This run uses the IHP SG13G2 PDK with a modified .lib file. The gates' delay, capacitance and power values were changed, so the results differ from those of the original IHP SG13G2. The other PDK files (.lef, .gds, wire RC) are unchanged.

`src/rtl/psk_mod_pkg.sv`:
```
// Shared definitions for the PSK modulator front end.
//   state_t        : sequencer states of the symbol upsampler
//   MOD_BPSK/QPSK  : encodings of the mod_sel input
//   ONE_Q14        : 1.0 in signed Q2.14
//   INV_SQRT2_Q14  : 1/sqrt(2) in signed Q2.14 (QPSK per-rail magnitude)
package psk_mod_pkg;

  typedef enum logic [1:0] {
    IDLE  = 2'd0,
    RUN   = 2'd1,
    DRAIN = 2'd2
  } state_t;

  localparam logic MOD_BPSK = 1'b0;
  localparam logic MOD_QPSK = 1'b1;

  localparam int ONE_Q14       = 16384;
  localparam int INV_SQRT2_Q14 = 11585;

endpackage

```
`src/rtl/psk_constellation_map.sv`:
```
// Combinational symbol-to-constellation mapper (BPSK / Gray-coded QPSK).
// Bit value 0 maps to +AMP, 1 maps to -AMP.
//   mod_sel : MOD_BPSK or MOD_QPSK
//   bits    : symbol bits; BPSK uses bits[0] only
//   i_val   : in-phase value, signed
//   q_val   : quadrature value, signed
module psk_constellation_map
  import psk_mod_pkg::*;
#(
  parameter int DATA_WIDTH = 16,
  parameter int BPSK_AMP   = ONE_Q14,
  parameter int QPSK_AMP   = INV_SQRT2_Q14
) (
  input  logic                         mod_sel,
  input  logic [1:0]                   bits,
  output logic signed [DATA_WIDTH-1:0] i_val,
  output logic signed [DATA_WIDTH-1:0] q_val
);

  localparam logic signed [DATA_WIDTH-1:0] BPSK_P = DATA_WIDTH'(BPSK_AMP);
  localparam logic signed [DATA_WIDTH-1:0] BPSK_N = DATA_WIDTH'(-BPSK_AMP);
  localparam logic signed [DATA_WIDTH-1:0] QPSK_P = DATA_WIDTH'(QPSK_AMP);
  localparam logic signed [DATA_WIDTH-1:0] QPSK_N = DATA_WIDTH'(-QPSK_AMP);

  always_comb begin
    i_val = '0;
    q_val = '0;
    if (mod_sel == MOD_QPSK) begin
      i_val = bits[1] ? QPSK_N : QPSK_P;
      q_val = bits[0] ? QPSK_N : QPSK_P;
    end else begin
      i_val = bits[0] ? BPSK_N : BPSK_P;
    end
  end

endmodule

```
`src/rtl/psk_symbol_upsampler.sv`:
```
// Symbol upsampler feeding the pulse-shaping FIRs of the PSK modulator.
// Takes symbols over valid/ready, maps them to BPSK/QPSK in signed Q2.14,
// zero-stuffs each to SPS samples and strobes one sample every SAMPLE_DIV
// clocks.
//   clk, rst         : clock, asynchronous active-high reset
//   enable           : run request (level)
//   mod_sel, bits_in : symbol modulation and bits, captured at handshake
//   bits_valid/ready : input handshake
//   i_out, q_out     : output sample, valid while sample_en is high
//   sample_en        : one-cycle sample strobe
//   symbol_strobe    : sample_en on phase-0 samples
//   underflow        : phase-0 slot in RUN found no symbol waiting
//
// state | meaning
// IDLE  | stopped, counters cleared, holding register discarded
// RUN   | emitting samples, accepting symbols
// DRAIN | enable dropped, finishing the current symbol period, no accepts
module psk_symbol_upsampler
  import psk_mod_pkg::*;
#(
  parameter int DATA_WIDTH      = 16,
  parameter int DATA_FRAC_WIDTH = 14,
  parameter int SPS             = 4,
  parameter int SAMPLE_DIV      = 2,
  parameter int BPSK_AMP        = 1 << DATA_FRAC_WIDTH,
  parameter int QPSK_AMP        = INV_SQRT2_Q14
) (
  input  logic                         clk,
  input  logic                         rst,
  input  logic                         enable,
  input  logic                         mod_sel,
  input  logic [1:0]                   bits_in,
  input  logic                         bits_valid,
  output logic                         bits_ready,
  output logic signed [DATA_WIDTH-1:0] i_out,
  output logic signed [DATA_WIDTH-1:0] q_out,
  output logic                         sample_en,
  output logic                         symbol_strobe,
  output logic                         underflow
);

  localparam int DIV_W = (SAMPLE_DIV > 1) ? $clog2(SAMPLE_DIV) : 1;
  localparam int PH_W  = $clog2(SPS);
  localparam logic [DIV_W-1:0] DIV_LAST = DIV_W'(SAMPLE_DIV - 1);
  localparam logic [PH_W-1:0]  PH_LAST  = PH_W'(SPS - 1);

  state_t                  state;
  logic [DIV_W-1:0]        div_cnt;
  logic [PH_W-1:0]         phase;
  logic                    full;
  logic [2:0]              hold;
  logic                    active;
  logic                    tick;
  logic                    consume_now;
  logic                    load;
  logic signed [DATA_WIDTH-1:0] map_i;
  logic signed [DATA_WIDTH-1:0] map_q;

  assign active      = (state != IDLE);
  assign tick        = active && (div_cnt == DIV_LAST);
  assign consume_now = tick && (phase == '0);
  // The slot being emitted this cycle frees the register, so a new symbol
  // can be taken in the same cycle the old one is consumed.
  assign bits_ready  = (state == RUN) && (!full || consume_now);
  assign load        = bits_valid && bits_ready;

  psk_constellation_map #(
    .DATA_WIDTH (DATA_WIDTH),
    .BPSK_AMP   (BPSK_AMP),
    .QPSK_AMP   (QPSK_AMP)
  ) u_map (
    .mod_sel (hold[2]),
    .bits    (hold[1:0]),
    .i_val   (map_i),
    .q_val   (map_q)
  );

  always_ff @(posedge clk or posedge rst) begin
    if (rst) begin
      state         <= IDLE;
      div_cnt       <= '0;
      phase         <= '0;
      full          <= 1'b0;
      hold          <= '0;
      i_out         <= '0;
      q_out         <= '0;
      sample_en     <= 1'b0;
      symbol_strobe <= 1'b0;
      underflow     <= 1'b0;
    end else begin
      sample_en     <= tick;
      symbol_strobe <= consume_now;
      underflow     <= consume_now && !full && (state == RUN);

      if (tick) begin
        if (consume_now && full) begin
          i_out <= map_i;
          q_out <= map_q;
        end else begin
          i_out <= '0;
          q_out <= '0;
        end
      end

      if (!active) begin
        div_cnt <= '0;
        phase   <= '0;
      end else if (tick) begin
        div_cnt <= '0;
        phase   <= (phase == PH_LAST) ? '0 : phase + PH_W'(1);
      end else begin
        div_cnt <= div_cnt + DIV_W'(1);
      end

      if (state == IDLE) begin
        full <= 1'b0;
      end else begin
        full <= load || (full && !consume_now);
      end
      if (load) begin
        hold <= {mod_sel, bits_in};
      end

      case (state)
        IDLE:    if (enable) state <= RUN;
        RUN:     if (!enable) state <= DRAIN;
        DRAIN: begin
          if (enable) state <= RUN;
          else if (tick && (phase == PH_LAST)) state <= IDLE;
        end
        default: state <= IDLE;
      endcase
    end
  end

endmodule

```
`config.mk`:
```
export PLATFORM = ihp-sg13g2
export DESIGN_NAME = psk_symbol_upsampler
export DESIGN_NICKNAME = d
export VERILOG_FILES = /design/src/rtl/psk_mod_pkg.sv /design/src/rtl/psk_constellation_map.sv /design/src/rtl/psk_symbol_upsampler.sv
export SDC_FILE = /design/constraint.sdc
export NUM_CORES = 1
export LEC_CHECK = 0
export CAP_MARGIN = 20
export CORE_AREA = 20 20 83 86
export DETAILED_ROUTE_END_ITERATION = 12
export DIE_AREA = 0 0 103 106
export DONT_BUFFER_PORTS = 1
export GPL_TIMING_DRIVEN = 0
export HOLD_SLACK_MARGIN = 0.12
export LIB_FILES = /design/modified/sg13g2_stdcell_typ_1p20V_25C.lib
export PLACE_DENSITY_LB_ADDON = 0.08
export SETUP_SLACK_MARGIN = 0.1
export SYNTH_ARGS = -nofsm -noshare
export SYNTH_HDL_FRONTEND = slang
export SYNTH_SLANG_ARGS = --single-unit
```
`constraint.sdc`:
```
create_clock -name clk -period 2.2 [get_ports clk]
set_clock_uncertainty 0.2 [all_clocks]
set_input_delay 0.33 -clock clk [delete_from_list [all_inputs] [get_ports clk]]
set_output_delay 0.33 -clock clk [all_outputs]
set_load 0.05 [all_outputs]
```
`ihp-sg13g2_excerpts/config.mk`:
```
# Some lines of ihp-sg13g2/config.mk
# The design's config.mk overrides what is set with ?=.
export DONT_USE_CELLS += \
sg13g2_lgcp_1 \
sg13g2_sighold \
sg13g2_slgcp_1 \
sg13g2_dfrbp_2
export CORE_MARGIN ?= 17.5
export PLACE_DENSITY ?= 0.65
export MIN_ROUTING_LAYER    ?= Metal2
export MAX_ROUTING_LAYER    ?= Metal5
```
`ihp-sg13g2_excerpts/tech.lef`:
```
# Some lines of ihp-sg13g2/lef/sg13g2_tech.lef
LAYER Metal1
  TYPE ROUTING ;
  DIRECTION HORIZONTAL ;
  PITCH 0.42 ;
  WIDTH 0.16 ;
END Metal1
LAYER Metal2
  TYPE ROUTING ;
  DIRECTION VERTICAL ;
  PITCH 0.48 ;
  WIDTH 0.20 ;
END Metal2
LAYER Metal3
  TYPE ROUTING ;
  DIRECTION HORIZONTAL ;
  PITCH 0.42 ;
  WIDTH 0.20 ;
END Metal3
LAYER Metal4
  TYPE ROUTING ;
  DIRECTION VERTICAL ;
  PITCH 0.48 ;
  WIDTH 0.20 ;
END Metal4
LAYER Metal5
  TYPE ROUTING ;
  DIRECTION HORIZONTAL ;
  PITCH 0.42 ;
  WIDTH 0.20 ;
END Metal5
# Some lines of ihp-sg13g2/lef/sg13g2_stdcell.lef
SITE CoreSite
  CLASS CORE ;
  SIZE 0.48 BY 3.78 ;
END CoreSite
```
`ihp-sg13g2_excerpts/setRC.tcl`:
```
# Some lines of ihp-sg13g2/setRC.tcl
# Resistance in kohm and capacitance in pF, per um of wire. Final timing uses extracted values instead.
set_layer_rc -layer Metal2 -resistance 2.53519E-03 -capacitance 1.69121E-04
set_layer_rc -layer Metal3 -resistance 1.54329E-03 -capacitance 1.82832E-04
set_layer_rc -layer Metal4 -resistance 6.31424E-04 -capacitance 1.66454E-04
set_layer_rc -layer Metal5 -resistance 6.84051E-04 -capacitance 8.57431E-05
set_wire_rc -signal -resistance 2.07259E-03 -capacitance 1.73072E-04
set_wire_rc -clock -resistance 2.48603E-03 -capacitance 1.44812E-04
```
`ihp-sg13g2_excerpts/modified/cells.lib`:
```
/* modified .lib: these are not the original PDK's values */
/* An excerpt, not the whole library; the values are the modified ones that the flow read. Cells:
   for some kinds of gate, the type with the most instances after synthesis (run 1). Some cells of
   the worst setup path after synthesis (run 1) are included. Delay tables are given for some arcs
   of that path, cut to the rows and columns near its slews and loads. Further tables are examples,
   with their first few index points only. Everything else is left out. */
/* /design/modified/sg13g2_stdcell_typ_1p20V_25C.lib (modified) */
library (sg13g2_stdcell_typ_1p20V_25C) {
  delay_model : table_lookup;
  capacitive_load_unit (1,pf);
  leakage_power_unit : "1pW";
  time_unit : "1ns";
  voltage_unit : "1V";
  input_threshold_pct_fall : 50;
  input_threshold_pct_rise : 50;
  nom_voltage : 1.2;
  output_threshold_pct_fall : 50;
  output_threshold_pct_rise : 50;
  slew_lower_threshold_pct_fall : 20;
  slew_lower_threshold_pct_rise : 20;
  slew_upper_threshold_pct_fall : 80;
  slew_upper_threshold_pct_rise : 80;
  power_lut_template (POWER_7x7ds1) {
    variable_1 : input_transition_time;
    variable_2 : total_output_net_capacitance;
  }
  lu_table_template (TIMING_DELAY_7x7ds1) {
    variable_1 : input_net_transition;
    variable_2 : total_output_net_capacitance;
  }
  power_lut_template (passive_POWER_7x1ds1) {
    variable_1 : input_transition_time;
  }
  cell (sg13g2_a21oi_1) {
    area : 9.072;
    cell_leakage_power : 56.0937;
    pin (Y) {
      direction : "output";
      function : "!((A1*A2)+B1)";
      timing () {
        related_pin : "A1";
        timing_sense : negative_unate;
        timing_type : combinational;
        cell_rise (TIMING_DELAY_7x7ds1) {
          index_1 ("0.0186, 0.0966, 0.174");
          index_2 ("0.001, 0.0234, 0.039");
          values ( \
            "0.0619215, 0.235888, 0.354732", \
            "0.0958951, 0.278734, 0.398137", \
            "0.114492, 0.314757, 0.435679" \
          );
        }
      }
    }
    pin (A1) {
      direction : "input";
      capacitance : 0.00388796;
    }
    pin (A2) {
      direction : "input";
      capacitance : 0.00393384;
    }
    pin (B1) {
      direction : "input";
      capacitance : 0.00371299;
    }
  }
  cell (sg13g2_buf_1) {
    area : 7.2576;
    cell_leakage_power : 79.4282;
    pin (X) {
      direction : "output";
      function : "A";
      internal_power () {
        related_pin : "A";
        rise_power (POWER_7x7ds1) {
          index_1 ("0.0186, 0.0966");
          index_2 ("0.001, 0.0234");
          values ( \
            "0.00360008, 0.00385838", \
            "0.00342912, 0.00364084" \
          );
        }
      }
    }
    pin (A) {
      direction : "input";
      capacitance : 0.00244446;
    }
  }
  cell (sg13g2_buf_4) {
    area : 14.5152;
    pin (X) {
      direction : "output";
      function : "A";
      timing () {
        related_pin : "A";
        timing_sense : positive_unate;
        timing_type : combinational;
        cell_fall (TIMING_DELAY_7x7ds1) {
          index_1 ("0.0186, 0.0966");
          index_2 ("0.001, 0.0936");
          values ( \
            "0.0899202, 0.18237", \
            "0.143777, 0.237679" \
          );
        }
      }
    }
    pin (A) {
      direction : "input";
      capacitance : 0.00399832;
    }
  }
  cell (sg13g2_dfrbpq_1) {
    area : 48.9888;
    cell_leakage_power : 357.361;
    pin (Q) {
      direction : "output";
      function : "IQ";
      timing () {
        related_pin : "CLK";
        timing_sense : non_unate;
        timing_type : rising_edge;
        cell_rise (TIMING_DELAY_7x7ds1) {
          index_1 ("0.0186, 0.0966");
          index_2 ("0.001, 0.0234, 0.039");
          values ( \
            "0.24541, 0.347843, 0.415849", \
            "0.304396, 0.407732, 0.47592" \
          );
        }
      }
    }
    pin (CLK) {
      direction : "input";
      capacitance : 0.00265889;
      internal_power () {
        rise_power (passive_POWER_7x1ds1) {
          index_1 ("0.0186, 0.0966");
          values ( \
            "0.0106049, 0.0102341" \
          );
        }
      }
    }
    pin (D) {
      direction : "input";
      capacitance : 0.00136284;
    }
    pin (RESET_B) {
      direction : "input";
      capacitance : 0.00488319;
    }
    ff (IQ,IQN) {
      clear : "RESET_B'";
      clocked_on : "CLK";
      next_state : "D";
    }
  }
  cell (sg13g2_inv_1) {
    area : 5.4432;
    cell_leakage_power : 35.2818;
    pin (Y) {
      direction : "output";
      function : "!(A)";
      timing () {
        related_pin : "A";
        timing_sense : negative_unate;
        timing_type : combinational;
        cell_rise (TIMING_DELAY_7x7ds1) {
          index_1 ("0.0186, 0.0966, 0.174");
          index_2 ("0.001, 0.0234");
          values ( \
            "0.0224155, 0.0925376", \
            "0.0434184, 0.138843", \
            "0.0539106, 0.175523" \
          );
        }
      }
    }
    pin (A) {
      direction : "input";
      capacitance : 0.00381371;
    }
  }
  cell (sg13g2_mux2_1) {
    area : 18.144;
    cell_leakage_power : 88.682;
    pin (X) {
      direction : "output";
      function : "(!S*A0)+(S*A1)";
      timing () {
        related_pin : "A0";
        timing_sense : positive_unate;
        timing_type : combinational;
        cell_rise (TIMING_DELAY_7x7ds1) {
          index_1 ("0.0186, 0.0966");
          index_2 ("0.001, 0.0234");
          values ( \
            "0.0832059, 0.157582", \
            "0.120608, 0.195335" \
          );
        }
      }
    }
    pin (A0) {
      direction : "input";
      capacitance : 0.00361472;
    }
    pin (A1) {
      direction : "input";
      capacitance : 0.00374999;
    }
    pin (S) {
      direction : "input";
      capacitance : 0.0065654;
    }
  }
  cell (sg13g2_nand2_1) {
    area : 7.2576;
    cell_leakage_power : 43.8726;
    pin (Y) {
      direction : "output";
      function : "!(A*B)";
    }
    pin (A) {
      direction : "input";
      capacitance : 0.00279935;
    }
    pin (B) {
      direction : "input";
      capacitance : 0.00288878;
    }
  }
  cell (sg13g2_nand3_1) {
    area : 9.072;
    pin (Y) {
      direction : "output";
      function : "!(A*B*C)";
      timing () {
        related_pin : "C";
        timing_sense : negative_unate;
        timing_type : combinational;
        cell_fall (TIMING_DELAY_7x7ds1) {
          index_1 ("0.0966, 0.174, 0.3294, 0.6408");
          index_2 ("0.001, 0.0234");
          values ( \
            "0.16247, 0.438575", \
            "0.195782, 0.490359", \
            "0.241568, 0.579041", \
            "0.301309, 0.725925" \
          );
        }
      }
    }
    pin (A) {
      direction : "input";
      capacitance : 0.00279338;
    }
    pin (B) {
      direction : "input";
      capacitance : 0.00291921;
    }
    pin (C) {
      direction : "input";
      capacitance : 0.00288979;
    }
  }
  cell (sg13g2_nor2_1) {
    area : 7.2576;
    cell_leakage_power : 30.6817;
    pin (Y) {
      direction : "output";
      function : "!(A+B)";
    }
    pin (A) {
      direction : "input";
      capacitance : 0.00288865;
    }
    pin (B) {
      direction : "input";
      capacitance : 0.00277311;
    }
  }
  cell (sg13g2_nor3_2) {
    area : 16.3296;
    pin (Y) {
      direction : "output";
      function : "!(A+B+C)";
      timing () {
        related_pin : "C";
        timing_sense : negative_unate;
        timing_type : combinational;
        cell_rise (TIMING_DELAY_7x7ds1) {
          index_1 ("0.0186, 0.0966");
          index_2 ("0.001, 0.0468, 0.078");
          values ( \
            "0.0763915, 0.418318, 0.644752", \
            "0.11472, 0.466684, 0.694302" \
          );
        }
      }
    }
    pin (A) {
      direction : "input";
      capacitance : 0.00547171;
    }
    pin (B) {
      direction : "input";
      capacitance : 0.00546421;
    }
    pin (C) {
      direction : "input";
      capacitance : 0.00529326;
    }
  }
  cell (sg13g2_o21ai_1) {
    area : 9.072;
    cell_leakage_power : 54.4552;
    pin (Y) {
      direction : "output";
      function : "!((A1+A2)*B1)";
      timing () {
        related_pin : "A2";
        timing_sense : negative_unate;
        timing_type : combinational;
        cell_rise (TIMING_DELAY_7x7ds1) {
          index_1 ("0.174, 0.3294");
          index_2 ("0.001, 0.0234");
          values ( \
            "0.12808, 0.338418", \
            "0.163225, 0.414761" \
          );
        }
      }
      internal_power () {
        related_pin : "B1";
        rise_power (POWER_7x7ds1) {
          index_1 ("0.0186, 0.0966, 0.174");
          index_2 ("0.001, 0.0234");
          values ( \
            "0.00189875, 0.00247455", \
            "0.0017268, 0.00220992", \
            "0.00189305, 0.00204774" \
          );
        }
      }
    }
    pin (A1) {
      direction : "input";
      capacitance : 0.00316926;
    }
    pin (A2) {
      direction : "input";
      capacitance : 0.00314016;
    }
    pin (B1) {
      direction : "input";
      capacitance : 0.00301705;
    }
  }
  cell (sg13g2_xnor2_1) {
    area : 14.5152;
    cell_leakage_power : 79.8545;
    pin (Y) {
      direction : "output";
      function : "!(A^B)";
      timing () {
        related_pin : "A";
        timing_sense : non_unate;
        timing_type : combinational;
        cell_rise (TIMING_DELAY_7x7ds1) {
          index_1 ("0.0186, 0.0966");
          index_2 ("0.001, 0.0234, 0.039");
          values ( \
            "0.0886656, 0.303856, 0.450446", \
            "0.133559, 0.35629, 0.503473" \
          );
        }
      }
    }
    pin (A) {
      direction : "input";
      capacitance : 0.00713967;
    }
    pin (B) {
      direction : "input";
      capacitance : 0.00646215;
    }
  }
}
```
Results with the modified .lib:
* Word level (Yosys, flattened, before mapping)
Cells that the tools add are included.
** Operators by class
- Divide/modulo/power cells :: 0
- Equality and inequality tests :: 7
- Shift-type cells :: 0
- Bitwise logic cells :: 0
- Multipliers :: 0
- Mux-type cells :: 18
- Add/sub/neg operators :: 2
- $lt $le $gt $ge :: 0
- Reductions and logical operators :: 17
** Operators with widths (number)
- $mux 16 :: 7
- $mux 2 :: 7
- $logic_and 1x1->1 :: 9
- $pmux 2 s3 :: 1
- $eq 2x2->1 const B :: 2
- $logic_not 2->1 :: 2
- $ne 2x2->1 const B :: 2
- $mux 1 :: 3
- $ne 3x3->1 const B :: 1
- $reduce_and 3->1 :: 1
- $add 2x1->2 const B :: 1
- $eq 2x1->1 const B :: 1
- $logic_not 1->1 :: 2
- $logic_or 1x1->1 :: 2
- $ne 2x1->1 const B :: 1
- $reduce_bool 2->1 :: 1
- $add 1x1->1 const B :: 1
** Word-level totals
- Input port bits :: 7
- Bits in read-only memories :: 0
- RAM bits :: 0
- Latch bits :: 0
- Memories :: 0
- Word-level logic and storage cells :: 54
- Flip-flop bits (word level) :: 44
- Output and inout bits :: 36

* Depth between registers and ports, before layout
Gate-level depths: netlist (run 1).
- Depth after elaboration :: 8
- Gate-level depth with buffers :: 5
- Mapped depth without buffers :: 4

* Modules after synthesis
Synthesis (run 1) repeated with hierarchy kept, for this count alone.
** Second synthesis, totals
- Cells, all modules :: 179
- Area, all modules :: 3603.4 um2
** By module, submodules not included
- psk_symbol_upsampler :: cells an instance 147, seq. area each 2155.5 um2, instances 1, area each 3349.4 um2
- psk_constellation_map :: cells an instance 32, seq. area each 0.0 um2, instances 1, area each 254.0 um2

* Least setup slack after synthesis (run 1)
OpenSTA, ideal clock, no wires.
- Kind :: reg-to-reg
- Start point :: reg state[1]
- End point :: reg i_out[12]
- Cell stages (with the launch flop) :: 6
- Required time :: 1.770 ns
- Slack :: 0.430 ns
- Setup time :: 0.230 ns
- Arrival :: 1.341 ns
- Clock period less this slack :: 1.770 ns
- Buffers on the path :: 1
- Cells stage by stage :: dfrbpq_1 -> o21ai_1 -> buf_4 -> nor3_2 -> nand3_1 -> o21ai_1
** On the way
- Cells in the longest elaborated chain, start to end :: 5
** Ends and longest elaborated chain
- start, declared :: line psk_symbol_upsampler.sv:47 : state_t state;
- start signal, assigned :: line psk_symbol_upsampler.sv:80 : state <= IDLE;
- start signal, assigned :: line psk_symbol_upsampler.sv:125 : IDLE: if (enable) state <= RUN;
- start signal, assigned :: line psk_symbol_upsampler.sv:126 : RUN: if (!enable) state <= DRAIN;
- $reduce_bool 2->1 :: line psk_symbol_upsampler.sv:59 : assign active = (state != IDLE);
- $logic_and 1x1->1 :: line psk_symbol_upsampler.sv:60 : assign tick = active && (div_cnt == DIV_LAST);
- $logic_and 1x1->1 :: line psk_symbol_upsampler.sv:61 : assign consume_now = tick && (phase == '0);
- named net consume_now :: line psk_symbol_upsampler.sv:54 : logic consume_now;
- $logic_and 1x1->1 :: line psk_symbol_upsampler.sv:96 : if (consume_now && full) begin
- $mux 16 :: line psk_symbol_upsampler.sv:96
- end signal, assigned :: line psk_symbol_upsampler.sv:97 : i_out <= map_i;
- end, declared :: line psk_symbol_upsampler.sv:35 : output logic signed [DATA_WIDTH-1:0] i_out,
The timed path passes the listed nets, and every way through them passes these cells.
A chain may end at the register's enable or synchronous reset.

* Final worst setup path (run 1)
- Start point :: reg phase[0]
- End point :: out bits_ready
** On the way
- Cells in the longest elaborated chain, start to end :: 4
** Ends and longest elaborated chain
- start, declared :: line psk_symbol_upsampler.sv:49 : logic [PH_W-1:0] phase;
- start signal, assigned :: line psk_symbol_upsampler.sv:110 : phase <= (phase == PH_LAST) ? '0 : phase + PH_W'(1);
- $logic_not 2->1 :: line psk_symbol_upsampler.sv:61
- $logic_and 1x1->1 :: line psk_symbol_upsampler.sv:61
- $logic_or 1x1->1 :: line psk_symbol_upsampler.sv:64 : assign bits_ready = (state == RUN) && (!full || consume_now);
- $logic_and 1x1->1 :: line psk_symbol_upsampler.sv:64
- end, declared :: line psk_symbol_upsampler.sv:34 : output logic bits_ready,
Every way passes these cells.

* Use of the excerpt's cells after synthesis (run 1)
** Cells by type
- buf_1 :: number 25, area of all instances 181.4 um2
- dfrbpq_1 :: number 19, area of all instances 930.8 um2
- o21ai_1 :: number 10, area of all instances 90.7 um2
- nand2_1 :: number 8, area of all instances 58.1 um2
- inv_1 :: number 8, area of all instances 43.5 um2
- nor2_1 :: number 7, area of all instances 50.8 um2
- mux2_1 :: number 4, area of all instances 72.6 um2
- a21oi_1 :: number 3, area of all instances 27.2 um2
- nand3_1 :: number 2, area of all instances 18.1 um2
- nor3_2 :: number 1, area of all instances 16.3 um2
- buf_4 :: number 1, area of all instances 14.5 um2
- xnor2_1 :: number 1, area of all instances 14.5 um2
- types not in the excerpt (5) :: number 6, area of all instances 67.1 um2
- total :: number 95, area of all instances 1585.8 um2

* Cell delays on the worst setup path before layout (run 1)
OpenSTA, ideal clock, no wires.
** Start of the path
- Kind :: reg-to-reg
- Clock arrival at the launching flip-flop :: 0.0000 ns
** Arcs
- dfrbpq_1 :: pins CLK -> Q, edges rise -> rise, slew at the input 0.0000 ns, output load 0.0206 pF, arc delay 0.3209 ns
- o21ai_1 :: pins A1 -> Y, edges rise -> fall, slew at the input 0.1452 ns, output load 0.0038 pF, arc delay 0.1154 ns
- buf_4 :: pins A -> X, edges fall -> fall, slew at the input 0.0688 ns, output load 0.0255 pF, arc delay 0.1494 ns
- nor3_2 :: pins C -> Y, edges fall -> rise, slew at the input 0.0514 ns, output load 0.0145 pF, arc delay 0.1946 ns
- nand3_1 :: pins C -> Y, edges rise -> fall, slew at the input 0.2192 ns, output load 0.0148 pF, arc delay 0.3982 ns
- o21ai_1 :: pins A2 -> Y, edges fall -> rise, slew at the input 0.3076 ns, output load 0.0014 pF, arc delay 0.1622 ns
** End of the path
- Arrival :: 1.3406 ns
- Required time :: 1.7704 ns
- Slack :: 0.4298 ns

Results with the modified .lib:
==> impl_metrics.py, run 1 <==
metrics = {
    "sta": {
        "slew_headroom_pct": 80.42,
        "max_freq_mhz": 517.7,
        "rsz0062_at_grt": "false",
        "fin_tns_setup_ns": 0,
        "setup_viol": 0,
        "drv_fanout": 0,
        "tightest_slew_ns": 0.4910,
        "finalCritPeriodShare_pct": 87.80,
        "slew_violations": 0,
        "hold_violations": 0,
        "finalCriticalPeriod_ns": 1.932,
    },
    "setup_path": {
        "worst-r2r-cell-count": 6,
        "crit_type": "flip-flop to output pin",
        "rr_endpoint": "q_out[14]",
        "required_ns": 1.67,
        "startpoint_type": "flip-flop",
        "rrSetupSlack_ns": 0.28,
        "cp-end-kind": "output pin",
        "crit_start": "phase[0]",
        "worstPathArrival_ns": 1.40,
        "r2r_start": "state[1]",
        "crit_end": "bits_ready",
        "cp_max_fo": 5,
    },
    "grt": {
        "track_usage_pct": 4.123,
        "grt_antenna_before_repair": 0,
        "globalRoute.totalOverflow": 0,
        "grt_max_degree": 10,
        "grt_pass1_wl_um": 4600,
        "grt_pass1_vias": 650,
    },
    "cts": {
        "numCtsBuffers": 5,
        "clkTransAtPathRegs_ns": 0.08,
        "worstSkewPairLatency_ns": 0.30,
        "cts_tree": "built",
        "cts_root_buffer": "buf_2",
        "clk_path_buf_depth": 2,
        "htreeDepth": 2,
        "cts_sinks": 19,
    },
    "detailed_routing": {
        "ant_nets": 0,
        "routed_wl_um": 3020,
        "vias": 606,
        "wl_metal2_um": 1480,
        "drt-initial-drc-count": 15,
        "drc_errors": 0,
        "vias_per_cell": 5.270,
        "metal4_length_um": 4,
        "wl_per_cell_um": 26.26,
        "metal3_length_um": 1535,
        "drt-pass1-iter-count": 4,
    },
    "floorplan": {
        "tap_cells": 0,
        "rows": 16,
        "ioPinCount": 43,
        "die_y_um": 106,
        "dieArea_um2": 10920,
        "coreArea_um2": 3774,
        "initial_core_util_pct": 42.02,
        "dieWidth_um": 103,
    },
    "power_and_ir_drop": {
        "p_int_mw": 0.6243,
        "leakage_nw": 73.75,
        "sw_frac_of_total_pct": 36.47,
        "share_comb_of_total_power_pct": 25.4,
        "vdd_drop_max_v": 0.001839,
        "p_clk_share_pct": 10.9,
        "seqPwrFrac_pct": 63.7,
        "power.density_nw_per_um2": 540.0,
        "p_switching_mw": 0.3584,
    },
    "logic_synthesis": {
        "syn_nets": 102,
        "synth_area_um2": 1586,
        "syn_avg_cell_area_um2": 16.69,
        "synthTopCellsByCount": "25 x buf_1, 19 x dfrbpq_1, 10 x o21ai_1",
        "synth.ff_latch_count": 19,
        "synthTopCellsByArea": "dfrbpq_1 59%, buf_1 11%, o21ai_1 5.7%, mux2_1 4.6%, nand2_1 3.7%",
        "syn_inst": 95,
        "synth_top_cell_by_area": "dfrbpq_1",
        "yosys_warnings": 1,
        "synth_most_common_cell": "buf_1",
        "ys_types": 17,
        "netlist.area_leader.share_pct": 58.70,
        "yosysSeqAreaShare_pct": 58.70,
        "yosys_most_used_dff": "dfrbpq_1",
    },
    "final_layout": {
        "area_growth_pct": 14.76,
        "antenna_cells": 0,
        "layout-drive-gt1-share_pct": 19.13,
        "stdcell_count": 115,
        "fin_nets": 123,
        "nFillCells": 229,
    },
    "job": {
        "maxCapViolCount": 0,
    },
    "run_status": {
        "outcome": "complete, no violations",
    },
    "placement": {
        "dp_cells": 100,
        "hpwlAfterDp_um": 2390,
        "routabilityCongestion": 0.6140,
        "portBuffers": 0,
    },
    "worst_hold_path": {
        "holdCritPathClass": "input pin to async pin",
    },
}
logic make-up after synthesis:
family / count (synthesis) / share of synthesized area [%]
compound gates: 13 / 7.437
xor+xnor: 2 / 1.831
buf+inv: 34 / 15.10
flops: 19 / 58.70
mux: 4 / 4.577
simple gates: 23 / 12.36
registers in the layout, indices dropped and copies added (netlist names), 2 cells and up:
| register | cells |
|---|---|
| q_out | 3 |
| i_out | 4 |
| state | 2 |
| hold | 3 |
| phase | 2 |
cell usage in the layout (no fill, tap or decap):
cell type / instances
xnor2_1: 1
nor2_1: 6
dfrbpq_2: 3
nand2_1: 8
inv_1: 8
xor2_1: 1
nand3_1: 2
dfrbpq_1: 16
nor2b_1: 1
buf_4: 2
mux2_1: 4
nand3b_1: 2
buf_1: 24
nor3_1: 1
o21ai_1: 10
nor2_2: 1
dlygate4sd3_1: 5
buf_2: 15
nand2b_1: 1
a21oi_1: 3
nor3_2: 1
stage by stage:
stage	cell area, µm²	utilization [%]	setup WS (ns)	hold slack (ns)	power, mW
after floorplan	1586	-	0.4298	0.2096	0.8359
after global placement	1586	42.02	0.05116	0.2147	0.8745
after detailed placement	1622	42.98	0.009444	0.2198	0.8794
after CTS	1778	47.12	0.03357	0.2804	0.9858
after global routing	1820	48.22	0.1200	0.3071	1.028
final	1820	48.22	0.2683	0.2701	0.9827
final cells by class:
class | instances | area, µm² | area share, %
plain buffers | 26 | 210.5 | 11.57
clock buffers | 6 | 54.43 | 2.991
inverters | 8 | 43.55 | 2.393
multi-input cells | 42 | 419.1 | 23.03
flip-flops and latches | 19 | 936.2 | 51.45
repair buffers | 14 | 156.0 | 8.574
critical path, cell delays in order, from the launching register on:
cell      delay (ns)
dfrbpq_1        0.39
nor2_1          0.15
a21oi_1         0.17
nor2_2          0.38
timing repair:
item,CTS,global route
hold endpoints to repair,6,0
resized for setup,2,11
hold buffers,5,0
setup buffers,1,3
setup endpoints to repair,14,13
gates cloned,0,0
pin swaps,1,3
metal layers:
layer   vias to the layer above  track usage, %  share of wire, %
Metal5                        -               0                 0
Metal1                      335               -                 -
Metal3                        4           6.781                51
Metal4                        0               0              0.13
Metal2                      267           10.21                49
power groups by stage:
| stage | clock, mW | sequential [mW] | combinational, mW |
|---|---|---|---|
| 2_1_floorplan | 0 | 0.629 | 0.207 |
| 3_3_place_gp | 0 | 0.646 | 0.229 |
| 3_5_place_dp | 0 | 0.639 | 0.241 |
| 4_1_cts | 0.111 | 0.627 | 0.247 |
| 5_1_grt | 0.126 | 0.635 | 0.268 |
| 6_report | 0.107 | 0.626 | 0.249 |
how the worst min path moves through the flow:
stage                     cells after the start        to
after detailed placement                      1  state[1]
after floorplan                               1  state[1]
final                                         2  state[1]
after CTS                                     2  state[1]
after global routing                          2  state[1]
after global placement                        1  state[1]
No activity file was read; power rests on OpenSTA's default activity.
==> run 2, diff against run 1 <==
--- a/config.mk
+++ b/config.mk
@@ -6,15 +6,18 @@
 export NUM_CORES = 1
 export LEC_CHECK = 0
 export CAP_MARGIN = 20
-export CORE_AREA = 20 20 83 86
+export CORE_ASPECT_RATIO = 1.25
+export CORE_MARGIN = 20
+export CORE_UTILIZATION = 40
 export DETAILED_ROUTE_END_ITERATION = 12
-export DIE_AREA = 0 0 103 106
 export DONT_BUFFER_PORTS = 1
 export GPL_TIMING_DRIVEN = 0
 export HOLD_SLACK_MARGIN = 0.12
 export LIB_FILES = /design/modified/sg13g2_stdcell_typ_1p20V_25C.lib
+export MAX_ROUTING_LAYER = Metal4
 export PLACE_DENSITY_LB_ADDON = 0.08
 export SETUP_SLACK_MARGIN = 0.1
 export SYNTH_ARGS = -nofsm -noshare
 export SYNTH_HDL_FRONTEND = slang
+export SYNTH_HIERARCHICAL = 1
 export SYNTH_SLANG_ARGS = --single-unit
Results with the modified .lib:
==> impl_metrics.py, run 2 <==
metrics = {
    "setup_path": {
        "worst-r2r-cell-count": 8,
        "required_ns": 1.67,
        "startpoint_type": "flip-flop",
        "crit_start": "state[0]",
        "cp-end-kind": "output pin",
        "rrSetupSlack_ns": 0.21,
        "r2r_start": "state[1]",
        "crit_end": "bits_ready",
        "rr_endpoint": "q_out[9]",
        "crit_type": "flip-flop to output pin",
        "cp_max_fo": 6,
        "worstPathArrival_ns": 1.47,
    },
    "floorplan": {
        "tap_cells": 0,
        "coreArea_um2": 8622,
        "ioPinCount": 43,
        "rows": 27,
        "dieWidth_um": 124.9,
        "die_y_um": 146.1,
        "initial_core_util_pct": 41.79,
        "dieArea_um2": 18250,
    },
    "sta": {
        "finalCritPeriodShare_pct": 90.75,
        "finalCriticalPeriod_ns": 1.997,
        "postLayoutSetupSlackWorst_ns": 0.2034,
        "hold_violations": 0,
        "max_freq_mhz": 500.9,
        "fin_hold_ws_ns": 0.2932,
        "slew_violations": 0,
        "rsz0062_at_grt": "false",
        "setup_viol": 0,
        "fin_tns_setup_ns": 0,
        "tightest_slew_ns": 0.3990,
        "slew_headroom_pct": 84.09,
        "drv_fanout": 0,
    },
    "detailed_routing": {
        "wl_per_cell_um": 28.57,
        "metal3_length_um": 2766,
        "routed_wl_um": 6257,
        "wl_metal2_um": 3457,
        "vias_per_cell": 5.785,
        "drc_errors": 0,
        "drt-pass1-iter-count": 4,
        "drt-initial-drc-count": 53,
        "ant_nets": 0,
        "vias": 1267,
        "metal4_length_um": 33,
    },
    "final_layout": {
        "layout-drive-gt1-share_pct": 13.70,
        "area_growth_pct": 11.98,
        "final_cell_mix": "48 x buf_1, 39 x dfrbpq_1, 35 x and2_1, 32 x a21o_1, 10 x buf_4",
        "final_common_cell": "buf_1",
        "largestRegisters": "i_out: 16 flops, q_out: 16 flops, hold: 3 flops",
        "antenna_cells": 0,
        "fin_nets": 224,
        "fin_area_um2": 4035,
        "utilization_pct": 46.80,
    },
    "grt": {
        "grt_pass1_vias": 1370,
        "grt_most_used_layer": "Metal2",
        "grt_max_degree": 9,
        "globalRoute.totalOverflow": 0,
        "metal4_usage_pct": 0,
        "track_usage_pct": 6.993,
        "use_metal3_pct": 7.365,
        "grt_antenna_before_repair": 0,
        "grt_pass1_wl_um": 9619,
        "metal2_usage_pct": 13.49,
    },
    "cts": {
        "cts_sinks": 44,
        "htreeDepth": 3,
        "cts_tree": "built",
        "cts_root_buffer": "buf_4",
        "worstSkewPairLatency_ns": 0.36,
        "clk_path_buf_depth": 2,
        "numCtsBuffers": 9,
        "clkTransAtPathRegs_ns": 0.06,
    },
    "logic_synthesis": {
        "synthTopCellsByCount": "44 x dfrbpq_1, 35 x and2_1, 32 x a21o_1",
        "yosysSeqAreaShare_pct": 59.82,
        "synth_most_common_cell": "dfrbpq_1",
        "synth.ff_latch_count": 44,
        "netlist.area_leader.share_pct": 59.82,
        "syn_nets": 186,
        "ys_types": 22,
        "synth_top_cell_by_area": "dfrbpq_1",
        "synth_area_um2": 3603,
        "yosys_warnings": 4,
        "yosys_most_used_dff": "dfrbpq_1",
        "synthTopCellsByArea": "dfrbpq_1 60%, a21o_1 11%, and2_1 8.8%, buf_1 5.8%, buf_16 3.8%",
        "syn_avg_cell_area_um2": 20.13,
        "syn_inst": 179,
    },
    "power_and_ir_drop": {
        "p_clk_share_pct": 14.3,
        "leakage_nw": 174.6,
        "power.density_nw_per_um2": 507.0,
        "vdd_drop_max_v": 0.004025,
        "sw_frac_of_total_pct": 27.81,
        "p_switching_mw": 0.5691,
        "seqPwrFrac_pct": 71.3,
        "p_int_mw": 1.477,
        "share_comb_of_total_power_pct": 14.4,
    },
    "run_status": {
        "outcome": "complete, no violations",
    },
    "placement": {
        "portBuffers": 0,
        "hpwlAfterDp_um": 4578,
        "dpl_worst_slack_ns": -0.02552,
        "place_area_um2": 3705,
        "routabilityCongestion": 0.6450,
    },
    "job": {
        "maxCapViolCount": 0,
    },
    "worst_hold_path": {
        "holdCritPathClass": "flip-flop to flip-flop",
        "min_path_cells": 1,
    },
}
run 2: cell count changes after synthesis, sizes merged:
cell / delta
nand2b: +1
nor2b: +1
buf: +8
o21ai: -7
nand2: -7
and2: +35
nand3: -1
inv: -3
a21o: +32
dfrbpq: +25
run 2: worst min-delay path by stage:
stage | from | to | slack [ns]
after floorplan | enable | state[1] | 0.21
final | div_cnt | div_cnt | 0.29
after detailed placement | enable | state[1] | 0.21
after global placement | enable | state[1] | 0.21
after global routing | div_cnt | div_cnt | 0.33
after CTS | full | underflow | 0.32
run 2: power groups by stage:
stage	sequential [mW]	combinational, mW	clock [mW]
2_1_floorplan	1.45	0.220	0
3_5_place_dp	1.48	0.285	0
6_report	1.46	0.295	0.293
5_1_grt	1.47	0.330	0.334
3_3_place_gp	1.49	0.256	0
4_1_cts	1.46	0.294	0.303
run 2: worst max-delay path, stage by stage, from the launching register on:
cell	delay, ns
dfrbpq_2	0.36
buf_1	0.17
nand2b_2	0.18
nor2_2	0.40
run 2: area by class of cell:
type,count,area [µm²]
Buffer,34,384.7
Clock buffer,13,166.9
Fill cell,510,4587
Inverter,5,27.22
Multi-Input combinational cell,96,1045
Sequential cell,44,2165
Timing Repair Buffer,27,246.8
run 2: timing repair:
| item | 4_1_cts | 5_1_grt |
|---|---|---|
| hold endpoints to repair | 6 | 0 |
| hold buffers | 5 | 0 |
| gates resized for setup | 4 | 6 |
| pin swaps | 1 | 1 |
| endpoints found under the setup margin | 25 | 25 |
| setup buffers | 1 | 7 |
run 2: cell families after synthesis:
group / synth area share, %
compound gates: 12.79
xor+xnor: 0.8056
flops: 59.82
mux: 2.064
simple gates: 13.09
buf+inv: 11.43
run 2: per-stage QoR:
step,std cells,total power [mW]
final,219,2.046
after global routing,219,2.139
after CTS,212,2.062
after detailed placement,193,1.769
after global placement,179,1.747
after floorplan,179,1.675
run 2: layer usage:
layer,vias up,share of wire [%]
Metal5,-,0
Metal1,676,-
Metal2,583,55
Metal4,0,0.53
Metal3,8,44
